### src/rtl/signal_debounce.sv
// Debounces an asynchronous, glitchy input line: two-flop synchronizer, a
// four-state qualify FSM, a rising-edge trigger pulse and a saturating event counter.
module signal_debounce #(
  parameter int STABLE_CNT = 8,
  parameter int DIM        = 6,
  parameter int CNT_W      = 8
) (
  input  logic             clock,
  input  logic             reset,
  input  logic             raw_in,
  input  logic             enable,
  input  logic             clear_count,
  output logic             level_out,
  output logic             trigger_out,
  output logic [CNT_W-1:0] event_count
);

  typedef enum logic [1:0] {
    LOW      = 2'd0,
    RISE_CHK = 2'd1,
    HIGH     = 2'd2,
    FALL_CHK = 2'd3
  } state_t;

  localparam logic [DIM:0] CNT_LAST = (DIM+1)'(STABLE_CNT - 1);
  localparam logic [DIM:0] CNT_ONE  = (DIM+1)'(1);

  logic             s1_q, s2_q;
  state_t           state_q, state_d;
  logic [DIM:0]     cnt_q, cnt_d;
  logic             level_q, level_d;
  logic             trig_q, trig_d;
  logic [CNT_W-1:0] ev_q, ev_d;

  function automatic logic [CNT_W-1:0] sat_inc(input logic [CNT_W-1:0] v);
    sat_inc = (v == {CNT_W{1'b1}}) ? v : v + CNT_W'(1);
  endfunction

  always_ff @(posedge clock or negedge reset) begin
    if (!reset) begin
      s1_q <= 1'b0;
      s2_q <= 1'b0;
    end else begin
      s1_q <= raw_in;
      s2_q <= s1_q;
    end
  end

  always_comb begin
    state_d = LOW;
    cnt_d   = '0;
    trig_d  = 1'b0;
    if (enable) begin
      case (state_q)
        LOW: begin
          if (s2_q) begin
            state_d = RISE_CHK;
            cnt_d   = CNT_ONE;
          end
        end
        RISE_CHK: begin
          if (!s2_q) begin
            state_d = LOW;
          end else if (cnt_q == CNT_LAST) begin
            state_d = HIGH;
            trig_d  = 1'b1;
          end else begin
            state_d = RISE_CHK;
            cnt_d   = cnt_q + CNT_ONE;
          end
        end
        HIGH: begin
          state_d = HIGH;
          if (!s2_q) begin
            state_d = FALL_CHK;
            cnt_d   = CNT_ONE;
          end
        end
        FALL_CHK: begin
          if (s2_q) begin
            state_d = HIGH;
          end else if (cnt_q == CNT_LAST) begin
            state_d = LOW;
          end else begin
            state_d = FALL_CHK;
            cnt_d   = cnt_q + CNT_ONE;
          end
        end
        default: begin
          state_d = LOW;
        end
      endcase
    end
    level_d = (state_d == HIGH) || (state_d == FALL_CHK);
  end

  // Counter tracks the registered trigger: it bumps on the same edge the pulse appears.
  always_comb begin
    ev_d = ev_q;
    if (clear_count) begin
      ev_d = trig_d ? CNT_W'(1) : '0;
    end else if (trig_d) begin
      ev_d = sat_inc(ev_q);
    end
  end

  always_ff @(posedge clock or negedge reset) begin
    if (!reset) begin
      state_q <= LOW;
      cnt_q   <= '0;
      level_q <= 1'b0;
      trig_q  <= 1'b0;
      ev_q    <= '0;
    end else begin
      state_q <= state_d;
      cnt_q   <= cnt_d;
      level_q <= level_d;
      trig_q  <= trig_d;
      ev_q    <= ev_d;
    end
  end

  assign level_out   = level_q;
  assign trigger_out = trig_q;
  assign event_count = ev_q;

endmodule

### config.mk
export PLATFORM = asap7
export DESIGN_NAME = signal_debounce
export DESIGN_NICKNAME = d
export VERILOG_FILES = /design/src/rtl/signal_debounce.sv
export SDC_FILE = /design/constraint.sdc
export NUM_CORES = 1
export LEC_CHECK = 0
export ABC_CLOCK_PERIOD_IN_PS = 290
export BUFFER_PORTS_ARGS = -buffer_cell BUFx2_ASAP7_75t_R
export CORE_UTILIZATION = 57
export CORNER = TC
export CTS_CLUSTER_DIAMETER = 40
export DETAILED_ROUTE_END_ITERATION = 12
export GPL_TIMING_DRIVEN = 0
export PLACE_DENSITY = 0.81
export SETUP_SLACK_MARGIN = 10.0
export SLEW_MARGIN = 20
export SYNTH_ARGS = -nofsm -noshare
export SYNTH_HDL_FRONTEND = slang
export SYNTH_SLANG_ARGS = --single-unit
### constraint.sdc
# times in ps, capacitances in fF
create_clock -name clock -period 290 [get_ports clock]
set_input_delay 14.5 -clock clock [delete_from_list [all_inputs] [get_ports clock]]
set_output_delay 14.5 -clock clock [all_outputs]
set_load 5 [all_outputs]
==> summary.txt <==
Run status
  • Result of the run: finished, final reports clean

Pwr
  • LEAKAGE: 0.0137 uW
  • Power density normalized to cell area: 4660 nW/um^2
  • Highest ir drop seen on vdd: 2.69 mV

Final layout
  • Number of nets at the end of the flow: 161
  • Storage element area: 7.58 sq um
  • Final-layout fill cell count: 142
  • Synthesis-to-finish area growth: 23.2%
  • Multi-input gate area in the final layout: 7.30 sq um
  • Count of placed standard cells in the final layout, fillers left out: 192
  • Number of diodes: 0
  • Share of final-layout standard cells stronger than drive strength 1: 31.2%

Worst setup path
  • Critical path data arrival time: 289 ps
  • Worst reg-to-reg path cell count: 6
  • CP endpoint kind: register
  • CP Data Required Time: 322 ps
  • Critical path class: reg -> reg
  • Worst-path maximum fanout: 8
  • Crit start category: register
  • R2r setup slk: 33 ps

Routing
  • Total detailed-routing wirelength: 260 um
  • Vias per cell: 5.92
  • DR iter-0 viols: 60
  • First-pass detailed-route iteration total: 3
  • Detailed-route via count: 1136
  • Antenna-violating nets left: 0
  • DR WL/cell: 1.35 um
  • Remaining DRCs: 0

Yosys
  • FF+latch count, synth: 20
  • Prevailing post-synth register cell: DFFASRHQNx1_ASAP7_75t_R
  • Syn Area/Cell: 0.148 sq um
  • Async set-reset flop share out of synthesis: 100%
  • Distinct cell type count after synthesis: 28
  • Synth top area cells: DFFASRHQNx1_ASAP7_75t_R (47%), AND3x1_ASAP7_75t_R (5.4%), INVx1_ASAP7_75t_R (4.3%)
  • Number of warning messages in the yosys log: 1
  • Post-Syn Instances: 110
  • Most frequent cells after synthesis: DFFASRHQNx1_ASAP7_75t_R (20), INVx1_ASAP7_75t_R (16), AND3x1_ASAP7_75t_R (10)
  • Share of the synthesized area in the top cell type: 46.7%
  • Proportion of synthesized chip area in sequential cells: 46.7%
  • Leading area contributor after synthesis: DFFASRHQNx1_ASAP7_75t_R
  • Dominant cell by count in the synthesized netlist: DFFASRHQNx1_ASAP7_75t_R
  • Combined area of all synthesized cells: 16.2 sq um

Floorplanning
  • Floorplan die height: 7.34 um
  • Total Die Area: 53.8 sq um
  • Area of the core region: 27.1 sq um
  • FP Rows: 19
  • Top Ports: 15
  • Die X: 7.34 um
  • Starting utilization of the core area: 59.8%

Timing
  • Post-route fraction of the period consumed by the critical path: 88.5%
  • Clock tree skew after final layout: 3.46 ps
  • Final hold violations: 0
  • Number of setup violations in the final report: 0
  • Setup TNS: 0 ps
  • Actual transition at the worst max-transition pin: 83.7 ps
  • Fin crit period: 257 ps
  • Highest attainable clock frequency: 3900 MHz
  • RSZ-0062 raised after global routing: no
  • Rel. slew slack: 73.8%
  • Final Max Tran Viols: 0

Clocking
  • Setup repair bufs after CTS: 0
  • H-tree level count: 1
  • Clock sink total: 20
  • Cell at the root of the clock tree: BUFx2_ASAP7_75t_R
  • Clock Pin Slew Worst Setup and Hold Paths: 30 ps
  • Number of CTS-inserted buffers: 3
  • Worst-case clock buffer depth: 2
  • CTS tree: done
  • Clk Latency, worst-skew pair: 45 ps

Min path
  • Number of stages on the worst hold path: 3
  • Class of the tightest hold or removal check: in -> reg

Global route
  • GRT Overall Usage: 6.75%
  • Wire length of the first global-routing pass: 450 um
  • Maximum number of pins on one net before global-route repair: 21
  • Remaining global-route overflow: 0
  • Via count of the first global-routing pass: 1056

Run
  • Maximum capacitance violations: 0

Placed design
  • Count of port buffers added during placement: 13
  • RD Place Congestion: 0.465
  • Number of instances in the placed design: 180
  • Sum of net half-perimeters after detailed placement: 199 um
[sequential cells by signal, summed over array words and instances, names as in the netlist]
name         cells
state_q          1
level_out        1
s2_q             1
s1_q             1
trigger_out      1
event_count      8
cnt_q            7
[cells in the final DEF, fill, tap and decap left out, types with 2 or more instances in the layout]
cell | netlist | layout
AO21x2_ASAP7_75t_R | 2 | 2
BUFx3_ASAP7_75t_R | 2 | 2
XOR2x2_ASAP7_75t_R | 3 | 3
NAND2x1_ASAP7_75t_R | 4 | 4
AND2x2_ASAP7_75t_R | 5 | 5
AOI21x1_ASAP7_75t_R | 2 | 2
OR3x1_ASAP7_75t_R | 4 | 4
INVx1_ASAP7_75t_R | 16 | 16
OR5x1_ASAP7_75t_R | 6 | 6
DFFASRHQNx1_ASAP7_75t_R | 20 | 20
NAND3x1_ASAP7_75t_R | 2 | 2
OA211x2_ASAP7_75t_R | 2 | 2
BUFx2_ASAP7_75t_R | 2 | 27
AND3x1_ASAP7_75t_R | 10 | 10
OR2x2_ASAP7_75t_R | 2 | 2
AOI221x1_ASAP7_75t_R | 2 | 2
AND5x1_ASAP7_75t_R | 3 | 3
TIEHIx1_ASAP7_75t_R | 1 | 20
OR4x1_ASAP7_75t_R | 5 | 5
OAI21x1_ASAP7_75t_R | 2 | 2
NOR2x1_ASAP7_75t_R | 7 | 7
BUFx6f_ASAP7_75t_R | 2 | 2
[worst paths after layout]
path	startpoint	endpoint
setup / recovery	event_count[0]	event_count[5]
hold / removal	enable	state_q[0]
min in group asynchronous	reset	event_count[7]
hold reg to reg	s1_q	s2_q
setup reg to reg	event_count[0]	event_count[5]
max in group asynchronous	reset	cnt_q[4]
[routing by layer]
layer / wire (um) / global-route usage [%] / part of all wire (%) / vias to the layer above
M7: 0 / 0 / 0 / -
M4: 26 / 2.33 / 10 / 11
M3: 126 / 12.6 / 48 / 50
M6: 0 / 0 / 0 / 0
M1: - / - / - / 451
M2: 98 / 15.8 / 38 / 624
M5: 7 / 2.72 / 2.7 / 0
[kinds of logic after synthesis]
family	after synthesis	share of synthesized area, %
buf+inv	22	8.08
xor+xnor	3	2.96
compound gates	13	10.7
simple gates	51	31.3
flops	20	46.7
other cells	1	0.269
[timing repair]
item                                   4_1_cts  5_1_grt
hold buffers                                 9        0
endpoints found under the hold margin       25        0
resized for setup                            0        0
[area by class of cell]
type                            instances  share of cell area, %
Tie cell                               20                   4.37
Buffer                                  6                   3.06
Timing Repair Buffer                   22                   8.02
Sequential cell                        20                   37.9
Multi-Input combinational cell         67                   36.5
Tap cell                               38                   5.54
Inverter                               16                   3.50
Clock buffer                            3                   1.09
[per-stage QoR]
| stage | hold slack, ps | power (uW) | worst slack (ps) | area (sq um) | utilization, % |
|---|---|---|---|---|---|
| 4_1_cts | 2.49 | 93.6 | 33.5 | 20.0 | 73.7 |
| 5_1_grt | 0.566 | 97.0 | 24.5 | 20.0 | 73.7 |
| 6_report | 4.20 | 93.2 | 33.3 | 20.0 | 73.7 |
| 2_1_floorplan | -6.66 | 56.7 | 44.3 | 17.1 | - |
| 3_3_place_gp | 20.0 | 59.5 | 37.9 | 19.1 | 70.5 |
| 3_5_place_dp | 20.3 | 59.6 | 38.4 | 19.1 | 70.5 |
[critical path: stages, from the launching register on]
cell and delay (ps):
DFFASRHQNx1_ASAP7_75t_R 65, BUFx6f_ASAP7_75t_R 25, OR5x1_ASAP7_75t_R 50, BUFx6f_ASAP7_75t_R 24, AOI21x1_ASAP7_75t_R 17, AND5x1_ASAP7_75t_R 43, AO21x2_ASAP7_75t_R 18
[power by group]
group / switching, uW / internal [uW]
clock: 22.3 / 10.8
sequential: 0.492 / 47.6
combinational: 7.75 / 4.31
Note: power is estimated with default switching activity, not from simulation.
